This design was run with a modified .lib file in place of the original IHP SG13G2 PDK's. Gate delays, capacitances and power were changed (see the excerpt below), so these are not the results of the original IHP SG13G2. The PDK's .lef, .gds and wire RC files are unchanged.

## config.mk

```make
export PLATFORM = ihp-sg13g2
export DESIGN_NAME = inv_arbiter
export DESIGN_NICKNAME = d
export VERILOG_FILES = /design/src/rtl/inv_arbiter.sv
export SDC_FILE = /design/constraint.sdc
export NUM_CORES = 1
export LEC_CHECK = 0
export ABC_AREA = 1
export BUFFER_PORTS_ARGS = -buffer_cell sg13g2_buf_2
export CORE_AREA = 22 22 598 601
export CTS_CLUSTER_DIAMETER = 200
export DETAILED_ROUTE_END_ITERATION = 6
export DIE_AREA = 0 0 620 623
export LIB_FILES = /design/modified/sg13g2_stdcell_typ_1p20V_25C.lib
export PLACE_DENSITY = 0.36
export SLEW_MARGIN = 10
export SYNTH_ARGS = -nofsm -noshare
export SYNTH_HDL_FRONTEND = slang
export SYNTH_SLANG_ARGS = --single-unit
```

## constraint.sdc

```tcl
create_clock -name clk -period 2.2 [get_ports clk]
set_input_delay 0.22 -clock clk [delete_from_list [all_inputs] [get_ports clk]]
set_output_delay 0.22 -clock clk [all_outputs]
set_load 0.02 [all_outputs]
```

## src/rtl/inv_arbiter.sv

```systemverilog
// inv_arbiter: shares one Montgomery inverter between two requesters.
//
// A round-robin FSM (IDLE -> ISSUE -> WAIT -> RESP) grants one port at a time,
// latches its operand into inv_X, runs the inverter's request/result handshake,
// and holds the result on R until the owning port accepts it. A zero operand
// is answered locally with R = 0, err = 1 and never reaches the inverter.
//
// Ports:
//   clk, rst_n                  clock, asynchronous active-low reset
//   M                           modulus, forwarded combinationally to inv_M
//   req_valid0/1, X0/X1         requests and operands from port 0/1
//   req_ready0/1                one-cycle accept pulse per granted request
//   res_valid0/1, res_ready0/1  result handshake per port (owner only)
//   R, err                      result and zero-operand flag
//   busy                        high whenever the FSM is not in IDLE
//   inv_rst                     active-high inverter reset (sync release)
//   inv_X, inv_M                operand and modulus to the inverter
//   inv_req_valid/inv_req_ready request handshake to the inverter
//   inv_req_busy                inverter busy, monitored only
//   inv_res_valid/inv_res_ready result handshake from the inverter
//   inv_R                       inverter result
module inv_arbiter #(
  parameter int unsigned N = 255
) (
  input  logic         clk,
  input  logic         rst_n,
  input  logic [N-1:0] M,
  input  logic         req_valid0,
  input  logic [N-1:0] X0,
  output logic         req_ready0,
  input  logic         req_valid1,
  input  logic [N-1:0] X1,
  output logic         req_ready1,
  output logic         res_valid0,
  input  logic         res_ready0,
  output logic         res_valid1,
  input  logic         res_ready1,
  output logic [N-1:0] R,
  output logic         err,
  output logic         busy,
  output logic         inv_rst,
  output logic [N-1:0] inv_X,
  output logic [N-1:0] inv_M,
  output logic         inv_req_valid,
  input  logic         inv_req_ready,
  input  logic         inv_req_busy,
  input  logic         inv_res_valid,
  output logic         inv_res_ready,
  input  logic [N-1:0] inv_R
);

  typedef enum logic [1:0] {StIdle, StIssue, StWait, StResp} state_e;

  state_e       r_state;
  logic [1:0]   r_rst_sync;
  logic         r_rr;
  logic         r_owner;
  logic [N-1:0] r_inv_x;
  logic [N-1:0] r_r;
  logic         r_err;
  logic         r_req_ready0;
  logic         r_req_ready1;
  logic         r_res_valid0;
  logic         r_res_valid1;
  logic         r_inv_req_valid;
  logic         r_inv_res_ready;

  logic         w_grant_any;
  logic         w_grant_sel;
  logic [N-1:0] w_grant_x;
  logic         w_res_ready_own;

  // No grant while the inverter is still held in reset.
  assign w_grant_any     = (req_valid0 | req_valid1) & ~r_rst_sync[1];
  // Contention goes to the pointer; a lone requester always wins.
  assign w_grant_sel     = (req_valid0 & req_valid1) ? r_rr : req_valid1;
  assign w_grant_x       = w_grant_sel ? X1 : X0;
  assign w_res_ready_own = r_owner ? res_ready1 : res_ready0;

  // Inverter reset: asserts with rst_n, releases on the second clock after it.
  always_ff @(posedge clk or negedge rst_n) begin
    if (!rst_n) begin
      r_rst_sync <= 2'b11;
    end else begin
      r_rst_sync <= {r_rst_sync[0], 1'b0};
    end
  end

  always_ff @(posedge clk or negedge rst_n) begin
    if (!rst_n) begin
      r_state         <= StIdle;
      r_rr            <= 1'b0;
      r_owner         <= 1'b0;
      r_inv_x         <= '0;
      r_r             <= '0;
      r_err           <= 1'b0;
      r_req_ready0    <= 1'b0;
      r_req_ready1    <= 1'b0;
      r_res_valid0    <= 1'b0;
      r_res_valid1    <= 1'b0;
      r_inv_req_valid <= 1'b0;
      r_inv_res_ready <= 1'b0;
    end else begin
      // Pulsed outputs default low every cycle.
      r_req_ready0    <= 1'b0;
      r_req_ready1    <= 1'b0;
      r_inv_res_ready <= 1'b0;
      case (r_state)
        StIdle: begin
          if (w_grant_any) begin
            r_owner      <= w_grant_sel;
            r_inv_x      <= w_grant_x;
            r_req_ready0 <= ~w_grant_sel;
            r_req_ready1 <= w_grant_sel;
            if (w_grant_x == '0) begin
              // Zero has no inverse: answer locally, inverter untouched.
              r_r          <= '0;
              r_err        <= 1'b1;
              r_res_valid0 <= ~w_grant_sel;
              r_res_valid1 <= w_grant_sel;
              r_state      <= StResp;
            end else begin
              r_inv_req_valid <= 1'b1;
              r_err           <= 1'b0;
              r_state         <= StIssue;
            end
          end
        end
        StIssue: begin
          if (inv_req_ready) begin
            r_inv_req_valid <= 1'b0;
            r_state         <= StWait;
          end
        end
        StWait: begin
          if (inv_res_valid) begin
            r_r             <= inv_R;
            r_inv_res_ready <= 1'b1;
            r_res_valid0    <= ~r_owner;
            r_res_valid1    <= r_owner;
            r_state         <= StResp;
          end
        end
        StResp: begin
          if (w_res_ready_own) begin
            r_res_valid0 <= 1'b0;
            r_res_valid1 <= 1'b0;
            r_rr         <= ~r_owner;
            r_state      <= StIdle;
          end
        end
        default: r_state <= StIdle;
      endcase
    end
  end

  assign req_ready0    = r_req_ready0;
  assign req_ready1    = r_req_ready1;
  assign res_valid0    = r_res_valid0;
  assign res_valid1    = r_res_valid1;
  assign R             = r_r;
  assign err           = r_err;
  assign busy          = (r_state != StIdle);
  assign inv_rst       = r_rst_sync[1];
  assign inv_X         = r_inv_x;
  assign inv_M         = M;
  assign inv_req_valid = r_inv_req_valid;
  assign inv_res_ready = r_inv_res_ready;

  // A request must never be offered to a busy inverter outside the issue window.
  a_no_issue_while_busy : assert property (@(posedge clk) disable iff (!rst_n)
    (r_state != StIssue) |-> !(inv_req_valid && inv_req_busy));

endmodule

```

## ihp-sg13g2_excerpts/config.mk

```make
# Excerpt of ihp-sg13g2/config.mk
# The design's config.mk overrides what is set with ?=.
export DONT_USE_CELLS += \
sg13g2_lgcp_1 \
sg13g2_sighold \
sg13g2_slgcp_1 \
sg13g2_dfrbp_2
export CORE_MARGIN ?= 17.5
export PLACE_DENSITY ?= 0.65
export MIN_ROUTING_LAYER    ?= Metal2
export MAX_ROUTING_LAYER    ?= Metal5
```

## ihp-sg13g2_excerpts/tech.lef

```lef
# Excerpt of ihp-sg13g2/lef/sg13g2_tech.lef
LAYER Metal1
  TYPE ROUTING ;
  DIRECTION HORIZONTAL ;
  PITCH 0.42 ;
  WIDTH 0.16 ;
END Metal1
LAYER Metal2
  TYPE ROUTING ;
  DIRECTION VERTICAL ;
  PITCH 0.48 ;
  WIDTH 0.20 ;
END Metal2
LAYER Metal3
  TYPE ROUTING ;
  DIRECTION HORIZONTAL ;
  PITCH 0.42 ;
  WIDTH 0.20 ;
END Metal3
LAYER Metal4
  TYPE ROUTING ;
  DIRECTION VERTICAL ;
  PITCH 0.48 ;
  WIDTH 0.20 ;
END Metal4
LAYER Metal5
  TYPE ROUTING ;
  DIRECTION HORIZONTAL ;
  PITCH 0.42 ;
  WIDTH 0.20 ;
END Metal5
# Excerpt of ihp-sg13g2/lef/sg13g2_stdcell.lef
SITE CoreSite
  CLASS CORE ;
  SIZE 0.48 BY 3.78 ;
END CoreSite
```

## ihp-sg13g2_excerpts/setRC.tcl

```tcl
# Excerpt of ihp-sg13g2/setRC.tcl
# kohm/um and pF/um, for estimates until the routed wires are extracted.
set_layer_rc -layer Metal2 -resistance 2.53519E-03 -capacitance 1.69121E-04
set_layer_rc -layer Metal3 -resistance 1.54329E-03 -capacitance 1.82832E-04
set_layer_rc -layer Metal4 -resistance 6.31424E-04 -capacitance 1.66454E-04
set_layer_rc -layer Metal5 -resistance 6.84051E-04 -capacitance 8.57431E-05
set_wire_rc -signal -resistance 2.07259E-03 -capacitance 1.73072E-04
set_wire_rc -clock -resistance 2.48603E-03 -capacitance 1.44812E-04
```

## ihp-sg13g2_excerpts/modified/cells.lib

```liberty
/* modified .lib: these are not the original PDK's values */
/* An excerpt, not the whole library; the values are the modified ones that the flow read. It holds,
   for a selection of cell families, the type with the most instances after synthesis of run 1. Some
   cells of the worst setup path after synthesis of run 1 are included. Some of that path's arcs
   have their delay table, with only the index points near the path's slews and loads. The other
   tables are samples, cut to their first index points. Everything else is left out. */
/* /design/modified/sg13g2_stdcell_typ_1p20V_25C.lib (modified) */
library (sg13g2_stdcell_typ_1p20V_25C) {
  delay_model : table_lookup;
  capacitive_load_unit (1,pf);
  leakage_power_unit : "1pW";
  time_unit : "1ns";
  voltage_unit : "1V";
  nom_voltage : 1.2;
  power_lut_template (POWER_7x7ds1) {
    variable_1 : input_transition_time;
    variable_2 : total_output_net_capacitance;
  }
  lu_table_template (TIMING_DELAY_7x7ds1) {
    variable_1 : input_net_transition;
    variable_2 : total_output_net_capacitance;
  }
  power_lut_template (passive_POWER_7x1ds1) {
    variable_1 : input_transition_time;
  }
  cell (sg13g2_a21oi_1) {
    area : 9.072;
    cell_leakage_power : 69.831;
    pin (Y) {
      direction : "output";
      function : "!((A1*A2)+B1)";
      timing () {
        related_pin : "A1";
        timing_sense : negative_unate;
        timing_type : combinational;
        cell_rise (TIMING_DELAY_7x7ds1) {
          index_1 ("0.0186, 0.0966, 0.174");
          index_2 ("0.001, 0.0234, 0.039");
          values ( \
            "0.0520703, 0.19836, 0.298297", \
            "0.0806391, 0.23439, 0.334797", \
            "0.0962776, 0.264682, 0.366367" \
          );
        }
      }
    }
    pin (A1) {
      direction : "input";
      capacitance : 0.00418935;
    }
    pin (A2) {
      direction : "input";
      capacitance : 0.00423879;
    }
    pin (B1) {
      direction : "input";
      capacitance : 0.00400082;
    }
  }
  cell (sg13g2_and2_1) {
    area : 9.072;
    cell_leakage_power : 105.96;
    pin (X) {
      direction : "output";
      function : "(A*B)";
      timing () {
        related_pin : "A";
        timing_sense : positive_unate;
        timing_type : combinational;
        cell_rise (TIMING_DELAY_7x7ds1) {
          index_1 ("0.0186, 0.0966, 0.174");
          index_2 ("0.001, 0.0234, 0.039");
          values ( \
            "0.0404415, 0.0824, 0.109059", \
            "0.0600772, 0.102629, 0.129242", \
            "0.0729627, 0.116019, 0.142769" \
          );
        }
      }
      internal_power () {
        related_pin : "B";
        rise_power (POWER_7x7ds1) {
          index_1 ("0.0186, 0.0966");
          index_2 ("0.001, 0.0234");
          values ( \
            "0.00667488, 0.00701866", \
            "0.00646429, 0.00677204" \
          );
        }
      }
    }
    pin (A) {
      direction : "input";
      capacitance : 0.00282224;
    }
    pin (B) {
      direction : "input";
      capacitance : 0.00281509;
    }
  }
  cell (sg13g2_buf_1) {
    area : 7.2576;
    cell_leakage_power : 83.8409;
    pin (X) {
      direction : "output";
      function : "A";
    }
    pin (A) {
      direction : "input";
      capacitance : 0.00242183;
    }
  }
  cell (sg13g2_buf_8) {
    area : 23.5872;
    pin (X) {
      direction : "output";
      function : "A";
      timing () {
        related_pin : "A";
        timing_sense : positive_unate;
        timing_type : combinational;
        cell_rise (TIMING_DELAY_7x7ds1) {
          index_1 ("0.0186, 0.0966");
          index_2 ("0.001, 0.1872");
          values ( \
            "0.0374332, 0.0862364", \
            "0.0627646, 0.112356" \
          );
        }
        cell_fall (TIMING_DELAY_7x7ds1) {
          index_1 ("0.0186, 0.0966");
          index_2 ("0.001, 0.1872");
          values ( \
            "0.0422373, 0.0861513", \
            "0.0671327, 0.111857" \
          );
        }
      }
    }
    pin (A) {
      direction : "input";
      capacitance : 0.00916538;
    }
  }
  cell (sg13g2_dfrbpq_1) {
    area : 48.9888;
    cell_leakage_power : 260.363;
    pin (Q) {
      direction : "output";
      function : "IQ";
      timing () {
        related_pin : "CLK";
        timing_sense : non_unate;
        timing_type : rising_edge;
        cell_rise (TIMING_DELAY_7x7ds1) {
          index_1 ("0.0186, 0.0966, 0.174");
          index_2 ("0.001, 0.0234");
          values ( \
            "0.15006, 0.212694", \
            "0.186128, 0.249314", \
            "0.21077, 0.27384" \
          );
        }
      }
    }
    pin (CLK) {
      direction : "input";
      capacitance : 0.00282507;
      internal_power () {
        rise_power (passive_POWER_7x1ds1) {
          index_1 ("0.0186, 0.0966");
          values ( \
            "0.0125934, 0.012153" \
          );
        }
      }
    }
    pin (D) {
      direction : "input";
      capacitance : 0.00144801;
    }
    pin (RESET_B) {
      direction : "input";
      capacitance : 0.00518839;
    }
    ff (IQ,IQN) {
      clear : "RESET_B'";
      clocked_on : "CLK";
      next_state : "D";
    }
  }
  cell (sg13g2_inv_1) {
    area : 5.4432;
    cell_leakage_power : 62.3732;
    pin (Y) {
      direction : "output";
      function : "!(A)";
    }
    pin (A) {
      direction : "input";
      capacitance : 0.00318287;
    }
  }
  cell (sg13g2_inv_4) {
    area : 10.8864;
    pin (Y) {
      direction : "output";
      function : "!(A)";
      timing () {
        related_pin : "A";
        timing_sense : negative_unate;
        timing_type : combinational;
        cell_rise (TIMING_DELAY_7x7ds1) {
          index_1 ("0.0186, 0.0966, 0.174");
          index_2 ("0.001, 0.0936");
          values ( \
            "0.0157074, 0.079345", \
            "0.029202, 0.119215", \
            "0.0356926, 0.15072" \
          );
        }
      }
    }
    pin (A) {
      direction : "input";
      capacitance : 0.0124554;
    }
  }
  cell (sg13g2_nand2_1) {
    area : 7.2576;
    cell_leakage_power : 55.247;
    pin (Y) {
      direction : "output";
      function : "!(A*B)";
      timing () {
        related_pin : "B";
        timing_sense : negative_unate;
        timing_type : combinational;
        cell_fall (TIMING_DELAY_7x7ds1) {
          index_1 ("0.0186, 0.0966, 0.174");
          index_2 ("0.001, 0.0234");
          values ( \
            "0.0259451, 0.0948495", \
            "0.0441739, 0.122144", \
            "0.0547387, 0.145306" \
          );
        }
      }
    }
    pin (A) {
      direction : "input";
      capacitance : 0.00401144;
    }
    pin (B) {
      direction : "input";
      capacitance : 0.00413959;
    }
  }
  cell (sg13g2_nand2_2) {
    area : 10.8864;
    pin (Y) {
      direction : "output";
      function : "!(A*B)";
      timing () {
        related_pin : "B";
        timing_sense : negative_unate;
        timing_type : combinational;
        cell_fall (TIMING_DELAY_7x7ds1) {
          index_1 ("0.0186, 0.0966");
          index_2 ("0.001, 0.0468");
          values ( \
            "0.0248195, 0.0985569", \
            "0.0424431, 0.125913" \
          );
        }
      }
    }
    pin (A) {
      direction : "input";
      capacitance : 0.00777235;
    }
    pin (B) {
      direction : "input";
      capacitance : 0.00794125;
    }
  }
  cell (sg13g2_nor2_2) {
    area : 10.8864;
    cell_leakage_power : 107.81;
    pin (Y) {
      direction : "output";
      function : "!(A+B)";
      internal_power () {
        related_pin : "B";
        rise_power (POWER_7x7ds1) {
          index_1 ("0.0186, 0.0966, 0.174");
          index_2 ("0.001, 0.0234, 0.039");
          values ( \
            "0.00323173, 0.00384641, 0.00392181", \
            "0.00319501, 0.0034139, 0.00349961", \
            "0.00344365, 0.00336304, 0.00344595" \
          );
        }
      }
    }
    pin (A) {
      direction : "input";
      capacitance : 0.00847285;
    }
    pin (B) {
      direction : "input";
      capacitance : 0.00818231;
    }
  }
  cell (sg13g2_nor2b_2) {
    area : 12.7008;
    pin (Y) {
      direction : "output";
      function : "!(A+!B_N)";
      timing () {
        related_pin : "A";
        timing_sense : negative_unate;
        timing_type : combinational;
        cell_rise (TIMING_DELAY_7x7ds1) {
          index_1 ("0.0186, 0.0966");
          index_2 ("0.001, 0.0468");
          values ( \
            "0.0199692, 0.108497", \
            "0.0333484, 0.131458" \
          );
        }
        cell_fall (TIMING_DELAY_7x7ds1) {
          index_1 ("0.0186, 0.0966, 0.174");
          index_2 ("0.001, 0.0468");
          values ( \
            "0.0130339, 0.0495377", \
            "0.0255421, 0.0795678", \
            "0.0321238, 0.102151" \
          );
        }
      }
    }
    pin (A) {
      direction : "input";
      capacitance : 0.00828061;
    }
    pin (B_N) {
      direction : "input";
      capacitance : 0.00391349;
    }
  }
  cell (sg13g2_o21ai_1) {
    area : 9.072;
    cell_leakage_power : 107.644;
    pin (Y) {
      direction : "output";
      function : "!((A1+A2)*B1)";
      timing () {
        related_pin : "A1";
        timing_sense : negative_unate;
        timing_type : combinational;
        cell_rise (TIMING_DELAY_7x7ds1) {
          index_1 ("0.0186, 0.0966, 0.174");
          index_2 ("0.001, 0.0234");
          values ( \
            "0.0608258, 0.203501", \
            "0.086767, 0.232989", \
            "0.103634, 0.258226" \
          );
        }
      }
    }
    pin (A1) {
      direction : "input";
      capacitance : 0.00404586;
    }
    pin (A2) {
      direction : "input";
      capacitance : 0.00400872;
    }
    pin (B1) {
      direction : "input";
      capacitance : 0.00385156;
    }
  }
  cell (sg13g2_or2_1) {
    area : 9.072;
    cell_leakage_power : 102.257;
    pin (X) {
      direction : "output";
      function : "(A+B)";
      timing () {
        related_pin : "A";
        timing_sense : positive_unate;
        timing_type : combinational;
        cell_rise (TIMING_DELAY_7x7ds1) {
          index_1 ("0.0186, 0.0966");
          index_2 ("0.001, 0.0234, 0.039");
          values ( \
            "0.059185, 0.128458, 0.174063", \
            "0.0982069, 0.168029, 0.21369" \
          );
        }
      }
    }
    pin (A) {
      direction : "input";
      capacitance : 0.00343156;
    }
    pin (B) {
      direction : "input";
      capacitance : 0.003193;
    }
  }
  cell (sg13g2_tiehi) {
    area : 7.2576;
    cell_leakage_power : 51.6788;
    pin (L_HI) {
      direction : "output";
      function : "1";
    }
  }
  cell (sg13g2_xnor2_1) {
    area : 14.5152;
    cell_leakage_power : 153.866;
    pin (Y) {
      direction : "output";
      function : "!(A^B)";
      timing () {
        related_pin : "A";
        timing_sense : non_unate;
        timing_type : combinational;
        cell_rise (TIMING_DELAY_7x7ds1) {
          index_1 ("0.0186, 0.0966");
          index_2 ("0.001, 0.0234, 0.039");
          values ( \
            "0.0446048, 0.15286, 0.226605", \
            "0.067189, 0.179238, 0.253281" \
          );
        }
      }
    }
    pin (A) {
      direction : "input";
      capacitance : 0.00803916;
    }
    pin (B) {
      direction : "input";
      capacitance : 0.00727628;
    }
  }
}
```

Results with the modified .lib:
### After elaboration in Yosys (flattened, before gate mapping)

Cells that the tools add are included.

* eq/ne operators: 9
* mux-type cells: 33
* bitwise gates (word level): 6
* reduce and logical (&&, ||, !) cells: 12

Operators by type and width (count)
* 2-to-1 mux 255 bit: 4
* case mux 255 bit (2 select lines): 1
* logical NOT 255 bit: 1
* 2-to-1 mux 1 bit: 19
* != test 2 bit (second input constant): 6
* AND reduction 4 bit: 3
* 2-to-1 mux 2 bit: 5
* case mux 2 bit (4 select lines): 1
* case mux 1 bit (3 select lines): 2
* nonzero test 2 bit: 3
* AND reduction 5 bit: 1
* == test 2 bit (second input constant): 2
* AND reduction 2 bit: 2
* inverter 1 bit: 3
* nonzero test 3 bit: 1
* AND 1 bit: 2
* == test 2 x 1 -> 1 bit (second input constant): 1
* logical NOT 2 bit: 1
* case mux 1 bit (2 select lines): 1
* OR 1 bit: 1

* register bits after elaboration: 523
* input bits: 1029
* output and inout port bits: 774
* logic and storage cells: 73

### Longest topological paths before layout

Gate-level depths: netlist of run 1.

* word-level depth: 7
* depth in mapped cells: 25
* gate-level depth less buffers: 17

### Least setup slack after synthesis of run 1

OpenSTA, ideal clock, no wires.

* path type: input to register
* from: input port req_valid0
* to: register r_r[173] (netlist: R[173])
* library setup time: 0.110 ns
* arrival: 1.281 ns
* data required time: 2.090 ns
* slack: 0.809 ns
* stages on the path: 25
* path buffers: 8
* cells stage by stage: inv_4 > nor2_2 > buf_8 > nor2b_2 > buf_8 > buf_16 > buf_16 > nor2b_1 > nor2_2 > nand2_1 > nor2_2 > nand2_2 > nor2_2 > nand2_2 > nor2_2 > nand2_2 > nor2_2 > nor2b_1 > buf_8 > nor2b_2 > buf_8 > buf_16 > buf_16 > nor2b_2 > nor2_2

* word-level cells in the longest chain between the ends: 6
* elaborated cells between the ends (all ways): 9
* classes of those cells: eq/ne (2); mux (2); bitwise (3); reduce/logical (2)

Ends and longest elaborated chain
* start: declaration: line 28 `input logic req_valid0,`
* AND 1 bit: line 76 `assign w_grant_sel = (req_valid0 & req_valid1) ? r_rr : req_valid1;`
* 2-to-1 mux 1 bit: line 76
* 2-to-1 mux 255 bit: line 77 `assign w_grant_x = w_grant_sel ? X1 : X0;`
* logical NOT 255 bit: line 115 `if (w_grant_x == '0) begin`
* != test 2 bit (no line)
* AND reduction 4 bit (no line) *
* end signal: assignment: line 137 `r_r <= inv_R;`
* end: declaration: line 59 `logic [N-1:0] r_r;`

Every way passes the cells marked *; elsewhere a longest branch is shown, timed or not.
A chain may end at the register's enable or synchronous reset.

### Final worst setup path of run 1

* from: register r_rr
* to: register r_r[40] (netlist: R[40])

* word-level cells in the longest chain between the ends: 5

Ends and longest elaborated chain
* start: declaration: line 56 `logic r_rr;`
* start signal: assignment: line 148 `r_rr <= ~r_owner;`
* 2-to-1 mux 1 bit: line 76
* 2-to-1 mux 255 bit: line 77
* logical NOT 255 bit: line 115
* != test 2 bit (no line)
* AND reduction 4 bit (no line)

No other way between the ends.

### Use of the excerpt's cells after synthesis of run 1

Instances and area
* dfrbpq_1: count 523, area of all instances 25621.1 µm²
* nor2_2: count 519, area of all instances 5650.0 µm²
* inv_1: count 431, area of all instances 2346.0 µm²
* nand2_1: count 392, area of all instances 2845.0 µm²
* buf_1: count 362, area of all instances 2627.3 µm²
* and2_1: count 350, area of all instances 3175.2 µm²
* o21ai_1: count 259, area of all instances 2349.6 µm²
* nor2b_2: count 220, area of all instances 2794.2 µm²
* buf_8: count 51, area of all instances 1202.9 µm²
* nand2_2: count 41, area of all instances 446.3 µm²
* a21oi_1: count 4, area of all instances 36.3 µm²
* xnor2_1: count 1, area of all instances 14.5 µm²
* inv_4: count 1, area of all instances 10.9 µm²
* or2_1: count 1, area of all instances 9.1 µm²
* tiehi: count 1, area of all instances 7.3 µm²
* other types (12): count 905, area of all instances 11187.6 µm²
* total: count 4061, area of all instances 60323.3 µm²

### Cell delays on the worst setup path before layout of run 1

OpenSTA, ideal clock, no wires.

* path type: input to register
* arrival at the input port: 0.2200 ns

Arc by arc
* inv_4: pins A to Y, edge in and out fall to rise, slew at the input 0.0000 ns, fanout 2, load 0.0126 pF, arc delay 0.0196 ns, arrival at the output 0.2396 ns
* nor2_2: pins B to Y, edge in and out rise to fall, slew at the input 0.0162 ns, fanout 1, load 0.0090 pF, arc delay 0.0188 ns, arrival at the output 0.2584 ns
* buf_8: pins A to X, edge in and out fall to fall, slew at the input 0.0209 ns, fanout 4, load 0.0288 pF, arc delay 0.0495 ns, arrival at the output 0.3080 ns
* nor2b_2: pins A to Y, edge in and out fall to rise, slew at the input 0.0177 ns, fanout 1, load 0.0093 pF, arc delay 0.0359 ns, arrival at the output 0.3438 ns
* buf_8: pins A to X, edge in and out rise to rise, slew at the input 0.0369 ns, fanout 6, load 0.0928 pF, arc delay 0.0676 ns, arrival at the output 0.4114 ns
* buf_16: pins A to X, edge in and out rise to rise, slew at the input 0.0398 ns, fanout 10, load 0.1670 pF, arc delay 0.0665 ns, arrival at the output 0.4779 ns
* buf_16: pins A to X, edge in and out rise to rise, slew at the input 0.0372 ns, fanout 10, load 0.0686 pF, arc delay 0.0525 ns, arrival at the output 0.5304 ns
* nor2b_1: pins A to Y, edge in and out rise to fall, slew at the input 0.0212 ns, fanout 1, load 0.0080 pF, arc delay 0.0253 ns, arrival at the output 0.5557 ns
* nor2_2: pins B to Y, edge in and out fall to rise, slew at the input 0.0247 ns, fanout 2, load 0.0085 pF, arc delay 0.0362 ns, arrival at the output 0.5919 ns
* nand2_1: pins B to Y, edge in and out rise to fall, slew at the input 0.0352 ns, fanout 1, load 0.0085 pF, arc delay 0.0537 ns, arrival at the output 0.6456 ns
* nor2_2: pins A to Y, edge in and out fall to rise, slew at the input 0.0460 ns, fanout 1, load 0.0083 pF, arc delay 0.0456 ns, arrival at the output 0.6912 ns
* nand2_2: pins B to Y, edge in and out rise to fall, slew at the input 0.0365 ns, fanout 1, load 0.0085 pF, arc delay 0.0414 ns, arrival at the output 0.7326 ns
* nor2_2: pins A to Y, edge in and out fall to rise, slew at the input 0.0325 ns, fanout 1, load 0.0079 pF, arc delay 0.0420 ns, arrival at the output 0.7745 ns
* nand2_2: pins A to Y, edge in and out rise to fall, slew at the input 0.0341 ns, fanout 1, load 0.0085 pF, arc delay 0.0364 ns, arrival at the output 0.8109 ns
* nor2_2: pins A to Y, edge in and out fall to rise, slew at the input 0.0299 ns, fanout 1, load 0.0083 pF, arc delay 0.0421 ns, arrival at the output 0.8530 ns
* nand2_2: pins B to Y, edge in and out rise to fall, slew at the input 0.0348 ns, fanout 1, load 0.0085 pF, arc delay 0.0410 ns, arrival at the output 0.8940 ns
* nor2_2: pins A to Y, edge in and out fall to rise, slew at the input 0.0299 ns, fanout 2, load 0.0076 pF, arc delay 0.0409 ns, arrival at the output 0.9349 ns
* nor2b_1: pins A to Y, edge in and out rise to fall, slew at the input 0.0332 ns, fanout 1, load 0.0090 pF, arc delay 0.0299 ns, arrival at the output 0.9648 ns
* buf_8: pins A to X, edge in and out fall to fall, slew at the input 0.0272 ns, fanout 5, load 0.0389 pF, arc delay 0.0539 ns, arrival at the output 1.0187 ns
* nor2b_2: pins A to Y, edge in and out fall to rise, slew at the input 0.0203 ns, fanout 1, load 0.0093 pF, arc delay 0.0364 ns, arrival at the output 1.0551 ns
* buf_8: pins A to X, edge in and out rise to rise, slew at the input 0.0371 ns, fanout 7, load 0.0929 pF, arc delay 0.0676 ns, arrival at the output 1.1227 ns
* buf_16: pins A to X, edge in and out rise to rise, slew at the input 0.0398 ns, fanout 8, load 0.1484 pF, arc delay 0.0640 ns, arrival at the output 1.1867 ns
* buf_16: pins A to X, edge in and out rise to rise, slew at the input 0.0342 ns, fanout 10, load 0.0851 pF, arc delay 0.0537 ns, arrival at the output 1.2405 ns
* nor2b_2: pins A to Y, edge in and out rise to fall, slew at the input 0.0238 ns, fanout 1, load 0.0080 pF, arc delay 0.0196 ns, arrival at the output 1.2601 ns
* nor2_2: pins B to Y, edge in and out fall to rise, slew at the input 0.0198 ns, fanout 1, load 0.0014 pF, arc delay 0.0213 ns, arrival at the output 1.2813 ns

* arrival: 1.2813 ns
* data required time: 2.0899 ns
* slack: 0.8086 ns

Results with the modified .lib:
==> results.md, run 1 <==
* WL Metal4 at 9520 µm
* Leak at 14100 nW
* Period Utilization, post-route at between 80% and 90%
* Fmax at 518 MHz
* Final Max Slew Viols at 0
* DP HPWL at 244000 µm
* Clock latency on the worst-skew pair at 280 ps
* #FFs+latches synth at approximately 520
* Cells after Synth at 4061
* First-pass GRT wire length at 357000 µm
* Post-CTS Resized at 0
* Worst Setup End Kind: register
* Via count at 32.1k
* Synth Flop Type: dfrbpq_1
* Failing checks: max-fanout violations
* Post-Syn Nets at 5090
* Global placement routability congestion at 0.614
* Hold slack at about 180 ps
* Clk slew on worst S/H paths at 20 ps
* Sequential Power Share at 42.1%
* DR WL/cell at approximately 48 µm
* CTS Buf Count at 84
* DRT iter0 DRCs at between 1.5k and 2k
* Register area share after synthesis at 42.5%
* Die height at 623 µm
* Max-fanout violation count at 1
* Metal3 routed WL at ~130000 µm
* IO Pins at 1803
* Synthesized cell area at approximately 0.060 mm²
* Post-Syn Area per Cell at 14.9 µm²
* Pwr/cell area at 713 mW/mm²
* CTS H-tree lvls at 4
* CTS Sinks at about 520
* Required time of the critical path at about 2300 ps
* Slew margin rel. at around 90%
* Final WL at between 200000 and 300000 µm
* CTS hold repair buffers at 90
* Synth warn at 1
* Max-cap viol count at 0
* Hold Vio Cnt, Final at 0
* Total GRT Usage at 8.95%
* Critical path type: register to register
* Pin count of the biggest net entering global routing at 17
* Initial antenna violation count at 20
* Synth cell types at 27
* Share of cells above drive strength 1 at 44.2%
* CTS tree: done
* Final setup viols at 0
* Layout Nets at 6846
* # rows at 152
* Sw Ratio at 38.6%
* Postcts setup bufs at 0
* P_sw at 22.1 mW
* CTS root buf: buf_16
* Clk pwr share at approximately 15%
* Final Core Density at 24.3%
* Die Width at just over 600 µm
* Worst-Margin Slew at 251 ps
* Starting density of the core at 18.2%
* Placeable Area at ~0.33 mm²
* WL Metal2 at 141000 µm
* HP Class: register to register
* Crit path DAT at 2050 ps
* Worst Clk Skew at 56.0 ps
* CP startpoint kind: register
* Status: finished with violations
* Die ar. at 0.386 mm²
* Internal Pwr Total at 35.3 mW
* CTS Buffer Depth at 3
* GRT overflow at 0
* Area grow syn2layout at 33.4%
* DR vias/cell at 5.50
* DRC Markers at 0
* Combinational Power Share at 42.9%
* Antenna diode count at 0
* RSZ-0062 raised after global routing: false
* Vias in the first global route at 33.7k
* Worst VDD drop at ~0.032 V
* Routed Antenna Nets at 0
* Final Critical Period at 1930 ps
* Tap cell count at 0
* Worst Path Max Fanout at 8
* Router iterations before antenna repair at 7
* PortBufs at ~1.3k
-- worst max-delay path, cell delays in order (launching register included) --
cell      delay (ps)
dfrbpq_1         190
nor2_2            30
buf_8             60
nor2b_2           50
buf_1            100
buf_1            120
buf_1            140
nor2b_1           80
nor2_2            50
nand2_1           50
nor2_2            60
nand2_2           40
nor2_2            30
nand2_1           80
nor2_2            60
buf_8             50
nand2_2           40
nor2_2            90
nor2b_1           70
buf_2            100
buf_2            100
buf_4             80
nor3_1            80
nor2_1            30
-- metal layers --
layer / vias up / part of all wire (%) / global-route usage, %
Metal5: - / 0.12 / 0
Metal4: 46 / 3.4 / 0.925
Metal3: 649 / 46 / 14.9
Metal2: 15300 / 51 / 20.5
Metal1: 16100 / - / -
-- cells by family (layout without fill, tap and decap cells) --
logic type                Yosys count  in the layout  share of synthesized area [%]
AOI/OAI and AO/OA                 265            265                           3.99
xor gates and xnor gates            1              1                         0.0241
buffers and inverters             944           2714                           14.7
DFF                               523            523                           42.5
other                               1              1                         0.0120
and+or+nand+nor                  2327           2327                           38.8
-- power by group through the flow --
stage,registers [mW],logic (mW),clock network [mW]
6_report,24.2,24.6,8.57
5_1_grt,24.6,27.0,9.16
4_1_cts,24.3,25.0,8.75
3_5_place_dp,24.3,24.8,0
3_3_place_gp,24.3,24.8,0
2_1_floorplan,26.0,13.7,0
-- state kept, by name, indices dropped and copies added, names as in the netlist --
name,cells
R,255
inv_X,255
r_rst_sync,2
r_state,2
err,1
inv_req_valid,1
inv_res_ready,1
r_owner,1
r_rr,1
req_ready0,1
req_ready1,1
res_valid0,1
res_valid1,1
-- synth_stat cells (3+ instances only) --
library cell / instances / share of area [%]
dfrbpq_1: 523 / 42
nor2_2: 519 / 9.4
inv_1: 431 / 3.9
nand2_1: 392 / 4.7
buf_1: 362 / 4.4
and2_1: 350 / 5.3
nor2b_1: 298 / 4.5
o21ai_1: 259 / 3.9
nor3_1: 229 / 3.4
nor2b_2: 220 / 4.6
nor3_2: 189 / 5.1
nor2_1: 87 / 1.0
buf_8: 51 / 2.0
buf_16: 47 / 3.5
nand2_2: 41 / 0.74
buf_2: 39 / 0.59
buf_4: 9 / 0.22
a21oi_1: 4 / 0.060
inv_2: 3 / 0.036
-- worst paths after layout --
check                                   start       endpoint  slack (ps)  depth (start not counted)
max in group asynchronous               rst_n         R[171]        1320                          5
worst min register to register  r_rst_sync[0]  r_rst_sync[1]         180                          0
worst max-delay path                     r_rr          R[40]         270                         23
min in group asynchronous               rst_n      inv_X[55]         250                          1
worst max register to register           r_rr          R[40]         270                         23
worst min-delay path            r_rst_sync[0]  r_rst_sync[1]         180                          0
-- cell type report --
| cell class | instances | area (µm²) |
|---|---|---|
| Clock buffer | 98 | 4450 |
| Multi-Input combinational cell | 2593 | 25900 |
| Timing Repair Buffer | 2178 | 22100 |
| Clock inverter | 2 | 18.1 |
| Sequential cell | 523 | 25600 |
| Tie cell | 1 | 7.26 |
| Fill cell | 23600 | 250000 |
| Inverter | 436 | 2400 |
-- placed cells by master (no fill, tap or decap), types with 4 or more instances in the layout --
master / Yosys / layout
a21oi_1: 4 / 4
and2_1: 350 / 350
buf_1: 362 / 424
buf_16: 47 / 98
buf_2: 39 / 1390
buf_4: 9 / 37
buf_8: 51 / 79
dfrbpq_1: 523 / 523
dlygate4sd3_1: 0 / 248
inv_1: 431 / 431
inv_2: 3 / 4
nand2_1: 392 / 392
nand2_2: 41 / 41
nor2_1: 87 / 87
nor2_2: 519 / 519
nor2b_1: 298 / 298
nor2b_2: 220 / 220
nor3_1: 229 / 229
nor3_2: 189 / 189
o21ai_1: 259 / 259
-- stage by stage --
step                      TNS, ps  power (mW)  cell area, µm²  cells  worst slack [ps]
after floorplan                 0        39.8           60300   4061               809
after global placement       -422        49.1           72000   5482             -23.3
after detailed placement    -1570        49.1           72000   5483             -33.0
after CTS                       0        58.0           77900   5673               118
after global routing            0        60.7           80500   5831              2.36
final                           0        57.4           80500   5831               269
No activity file was read; power rests on OpenSTA's default activity.
==> run 2: changes to the inputs <==
- GPL_TIMING_DRIVEN: unset -> 0
Results with the modified .lib:
==> results.md, run 2 (synthesized netlist as in run 1, its figures left out) <==
* Status: finished with violations
* Failing checks: max-fanout violations
* Internal Pwr Total at 36.7 mW
* Clk pwr share at 14.4%
* DP HPWL at 313000 µm
* Leak at 13900 nW
* Slew margin rel. at a little over four fifths
* CP startpoint kind: input port
* Most used cell, CP: nor2_2
* P_sw at 24.1 mW
* Placed Cells at ~5.9k
* Pin count of the biggest net entering global routing at 17
* Hold Path Stages at 3
* DRT iter0 DRCs at 2267
* Commonest non-fill, non-tap cells in the layout: buf_2 (1630), buf_1 (623), nor2_2 (526)
* Final WL at 357000 µm
* Area grow syn2layout at 40.1%
* RSZ-0062 raised after global routing: true
* Pwr/cell area at 719 mW/mm²
* Worst-Margin Slew at 418 ps
* GRT overflow at 0
* Total GRT Usage at between 10% and 20%
* Crit path DAT at 2300 ps
* Worst Min Path Start: inv_res_valid
* Final Core Density at 25.6%
* Placeable Area at 0.331 mm²
* Worst-case reg-to-reg path depth at 25
* Busiest grt layer: Metal2
* CTS Buffer Depth at 3
* DR WL/cell at 57.7 µm
* Layout Nets at 7192
* Max stage delay cell, worst path: buf_1
* Worst Setup End Kind: register
* Hold slack at around 130 ps
* First-pass GRT wire length at 442000 µm
* CTS Sinks at 523
* Combinational Power Share at 46.3%
* Die Width at between 600 and 700 µm
* Fmax at about 460 MHz
* DR vias/cell at 5.60
* Most common cell after layout, fill and taps aside: buf_2
* Global placement routability congestion at 0.716
* Fin cells at 6179
* Critical path type: input port to register
* Final Critical Period at between 2000 and 2500 ps
* Worst Clk Skew at 22.6 ps
* Final setup viols at 0
* Clk slew on worst S/H paths at 20 ps
* Metal4 GRT Util at less than 1%
* RR Endpoint: R[60]
* DRC Markers at 0
* Die height at 623 µm
* CTS Buf Count at 84
* Via count at 34.6k
* Crit-path max cell delay at 230 ps
* PortBufs at 1546
* Setup TNS at 0 ps
* Hold Vio Cnt, Final at 0
* Worst VDD drop at 0.0139 V
* Required time of the critical path at 2340 ps
* Max-fanout violation count at 2
* CTS H-tree lvls at 4
* IO Pins at between 1.5k and 2k
* Sequential Power Share at around two fifths
* Worst Path Max Fanout at 8
* Vias in the first global route at 35.7k
* CTS tree: done
* Max-cap viol count at 0
* Final Max Slew Viols at 0
* CTS root buf: buf_16
* Fin worst setup slack at 44.9 ps
* Pre-CTS setup slack at -1320 ps
* Fill count at 23.3k
* Sw Ratio at between 30% and 40%
* Die ar. at approximately 0.39 mm²
* Period Utilization, post-route at between 90 and 100%
* HP Class: input port to register
* Clock latency on the worst-skew pair at ~250 ps
* Tap cell count at 0
* Routed Antenna Nets at 0
* GR Util Metal2 at 25.7%
* R2R Path Start: r_rr
* Router iterations before antenna repair at 5
* Share of cells above drive strength 1 at 47.2%
* Hold Path End: inv_res_ready
* GRT Metal3 Usage at 20.3%
* Register-to-Register Setup Slack at 80 ps
* Starting density of the core at around 18%
* # rows at 152
* Initial antenna violation count at 22
run 2: cell types whose count changed in the layout (fill, tap and decap cells not counted), sizes merged:
| cell | change |
|---|---|
| buf | +510 |
| dlygate4sd3 | -162 |
| antennanp | +2 |
| inv | -2 |
run 2: power groups by stage:
stage / clock (mW) / sequential (mW) / combinational (mW)
final: 8.77 / 23.9 / 28.2
after global routing: 9.25 / 24.2 / 30.5
after CTS: 8.85 / 23.9 / 27.8
after detailed placement: 0 / 23.9 / 27.3
after global placement: 0 / 24.2 / 26.3
after floorplan: 0 / 26.0 / 13.7
run 2: metal layers:
metal,vias to the layer above,routed length [µm]
Metal1,16800,-
Metal2,17000,173000
Metal3,722,174000
Metal4,24,8640
Metal5,-,576
run 2: stage by stage:
stage | instance area [µm²] | power [mW]
CTS | 82900 | 60.6
global route | 84500 | 63.9
global placement | 74300 | 50.5
floorplan | 60300 | 39.8
finish | 84500 | 60.8
detailed placement | 76700 | 51.2
run 2: timing repair:
action | CTS | global route
setup endpoints to repair | 289 | 231
hold buffers | 67 | 19
setup buffers | 11 | 50
pin swaps | 13 | 31
gates resized for setup | 140 | 102
hold endpoints to repair | 67 | 19
run 2: worst max-delay path, delay by kind of cell:
kind / cells / cell delay (ps)
buffers and inverters: 12 / 1200
AND/OR/NAND/NOR: 14 / 860
run 2: cell type report:
| cell class | count | area (µm²) | share of cell area (%) |
|---|---|---|---|
| buffer | 508 | 6500 | 7.69 |
| timing repair buffer | 2016 | 19500 | 23.1 |
| inverter | 436 | 2400 | 2.84 |
| sequential | 523 | 25600 | 30.3 |
| tie | 1 | 7.26 | 0.00858 |
| clock buffer | 100 | 4500 | 5.32 |
| multi-input combinational | 2593 | 26000 | 30.7 |
| antenna | 2 | 10.9 | 0.0129 |
run 2: how the worst max path moves through the flow:
stage / startpoint / endpoint / slack (ps)
floorplan: req_valid0 / R[173] / 810
global placement: rst_n / R[200] / -4150
detailed placement: req_valid0 / R[209] / -1320
CTS: r_rr / R[127] / 4
global route: r_rr / inv_X[1] / -50
finish: req_valid1 / R[60] / 40
==> run 3: changes to the inputs <==
- ABC_AREA: 1 -> unset
- CORE_AREA: 22 22 598 601 -> 22 22 601 604
- CTS_BUF_LIST: unset -> sg13g2_buf_4 sg13g2_buf_8
- DIE_AREA: 0 0 620 623 -> 0 0 623 626
- PLACE_DENSITY: 0.36 -> 0.32
- clock period: 2.2 -> 2.53 ns (I/O delays scaled with it)
Results with the modified .lib:
==> results.md, run 3 <==
* Via count at 26.5k
* Final setup viols at 0
* Pin count of the biggest net entering global routing at 17
* Pwr/cell area at 625 mW/mm²
* Clk slew on worst S/H paths at 20 ps
* CTS Buffer Depth at 3
* Final Critical Period at roughly 2400 ps
* Tap cell count at 0
* Internal Pwr Total at 26.6 mW
* First-pass GRT wire length at roughly 360000 µm
* Fin cells at ~4.3k
* Post-Syn Nets at 3463
* Worst Min Path Start: res_ready1
* CP startpoint kind: input port
* Share of cells above drive strength 1 at 39.9%
* P_sw at about 15 mW
* DR WL/cell at 68.0 µm
* #FFs+latches synth at roughly 520
* Area leader, netlist: dfrbpq_1
* Fin worst setup slack at about 90 ps
* Antenna diode count at 0
* Synth warn at 1
* Multi-input gate area at between 0.015 and 0.02 mm²
* Post-Syn Area per Cell at 19.7 µm²
* Worst Path Max Fanout at 8
* Clock latency on the worst-skew pair at 280 ps
* Worst Clk Skew at roughly 19 ps
* Critical path type: input port to register
* Fill count at 23.9k
* Routed Antenna Nets at 0
* Period Utilization, post-route at between 90% and 100%
* Worst VDD drop at 0.00719 V
* Placed Cells at 4202
* HP Class: input port to register
* Slew margin rel. at 77.3%
* Worst-Margin Slew at 570 ps
* Synth area leaders: dfrbpq_1 (53%), mux2_1 (19%), a22oi_1 (5.8%), buf_1 (5.5%), o21ai_1 (5.0%)
* CTS hold repair buffers at 0
* Starting density of the core at 14.4%
* Setup crit start: X1[143]
* CTS Sinks at between 500 and 600
* Synth Flop Type: dfrbpq_1
* Synthesized cell area at 0.0481 mm²
* Synth cell types at 31
* Hold Vio Cnt, Final at 0
* Max-cap viol count at 0
* Sequential Power Share at 51.0%
* Placeable Area at between 0.3 and 0.4 mm²
* Crit-path max cell delay at 530 ps
* Register area share after synthesis at 53.3%
* Commonest non-fill, non-tap cells in the layout: buf_2 (1562), buf_1 (589), dfrbpq_1 (523)
* Register area at roughly 0.026 mm²
* Most frequent cell after synthesis: dfrbpq_1
* Fmax at between 400 and 500 MHz
* Layout Nets at 5323
* WL Metal2 at 135000 µm
* Failing checks: max-fanout violations
* Metal3 routed WL at 152000 µm
* Buf/Inv on CP at 6
* Initial antenna violation count at 28
* IO Pins at 1803
* Die Width at 623 µm
* Final WL at 293000 µm
* RSZ-0062 raised after global routing: false
* CTS root buf: buf_8
* DRT iter0 DRCs at 1463
* Vias in the first global route at 28.8k
* Top cells by count, synth: dfrbpq_1 (523), mux2_1 (514), buf_1 (363)
* WL Metal4 at 4600 µm
* CP delay by family, top: simple AND/OR/NAND/NOR gates
* GRT overflow at 0
* Required time of the critical path at 2680 ps
* Worst Setup End Kind: register
* Max-fanout violation count at 1
* Leak at ~15000 nW
* # rows at 153
* Cells after Synth at 2434
* PortBufs at 1546
* R2R Path Start: r_rr
* Hold slack at 156 ps
* Final Core Density at 19.7%
* DR vias/cell at 6.15
* Clk pwr share at 11.9%
* Die height at 626 µm
* Sw Ratio at 35.5%
* Combinational Power Share at 37.1%
* CP cell instances: buf_2 -> nor4_2 -> nand4_1 -> or4_1 -> mux2_2 -> nor4_2 -> a21o_2 -> buf_8 -> buf_16 -> buf_2 -> buf_16 -> buf_1 -> o21ai_1
* Pre-CTS setup slack at -690 ps
* Max stage delay cell, worst path: nand4_1
* CTS tree: done
* CTS Buf Count at 83
* Total GRT Usage at 9.24%
* DP HPWL at 259000 µm
* CTS H-tree lvls at 4
* Area grow syn2layout at 37.5%
* Router iterations before antenna repair at 4
* Share of the synthesized area in the top cell type at 53.3%
* Most common cell after layout, fill and taps aside: buf_2
* DRC Markers at 0
* Crit path DAT at roughly 2600 ps
* Status: finished with violations
* Final Max Slew Viols at 0
* Global placement routability congestion at 0.630
* Die ar. at 0.390 mm²
## run 3: changes by cell type in the layout (fill, tap and decap cells not counted), sizes merged, moves of 8 or more
cell,change
nor2,-598
nor4,+129
nand2,-422
nand4,+23
a22oi,+257
dlygate4sd3,-86
nor3,-417
nor2b,-517
and2,-345
and4,+8
inv,-176
mux2,+515
buf,-259
## run 3: cell families (layout without fill, tap and decap cells)
family | count (synthesis) | in the layout | share of synthesized area [%]
buffers and inverters | 665 | 2539 | 11.2
AO/OA/AOI/OAI | 529 | 529 | 11.0
flip-flops | 523 | 523 | 53.3
multiplexers | 515 | 515 | 19.5
AND/OR/NAND/NOR | 201 | 201 | 5.00
other | 1 | 1 | 0.0151
## run 3: what timing repair did
item | CTS | global route
setup endpoints to repair | 213 | 48
resized for setup | 3 | 0
pin swaps | 3 | 1
endpoints found under the hold margin | 0 | 0
setup buffers | 1 | 6
## run 3: cell type report
cell class / count / area share, %
multi-input cells: 1245 / 25.8
tie cells: 1 / 0.0110
clock buffers: 97 / 3.46
flip-flops and latches: 523 / 38.8
inverters: 258 / 2.12
repair buffers: 1775 / 23.8
clock inverters: 2 / 0.0247
plain buffers: 407 / 6.02
## run 3: metal layers
| layer | global-route usage (%) | share of wire (%) | vias to the layer above |
|---|---|---|---|
| Metal5 | 0.0790 | 0.37 | - |
| Metal4 | 0.0908 | 1.6 | 66 |
| Metal3 | 17.6 | 52 | 546 |
| Metal2 | 19.2 | 46 | 13300 |
| Metal1 | - | - | 12600 |
## run 3: stage by stage
step	power (mW)	setup TNS [ps]	cell area, µm²
floorplan	28.7	0	48100
CTS	41.7	0	66000
global route	43.4	0	66100
finish	41.3	0	66100
detailed placement	36.8	-93660	63700
global placement	36.7	-1630700	62100
## run 3: power groups by stage
stage | Combinational, mW | Sequential [mW] | Clock [mW]
floorplan | 5.73 | 23.0 | 0
global placement | 15.3 | 21.3 | 0
detailed placement | 15.7 | 21.1 | 0
CTS | 15.7 | 21.1 | 4.97
global route | 16.7 | 21.4 | 5.33
finish | 15.3 | 21.1 | 4.90
## run 3: path summary, 6_finish.rpt
| path | endpoint | slack, ps | cells past startpoint |
|---|---|---|---|
| setup / recovery | R[204] | 90 | 13 |
| hold / removal | r_rr | 160 | 4 |
| setup reg to reg | R[204] | 370 | 13 |
| hold reg to reg | r_rst_sync[1] | 190 | 0 |
| max in group asynchronous | inv_X[24] | 1340 | 6 |
| min in group asynchronous | R[201] | 470 | 3 |
## run 3: worst reg2reg max path, stage by stage, from the launching register on
cell	delay [ps]
dfrbpq_1	290
nand2b_1	110
and2_1	50
buf_2	170
and4_1	160
a22oi_1	190
nor4_2	220
a21o_2	200
buf_8	80
buf_16	60
buf_2	190
buf_16	90
buf_1	140
o21ai_1	80
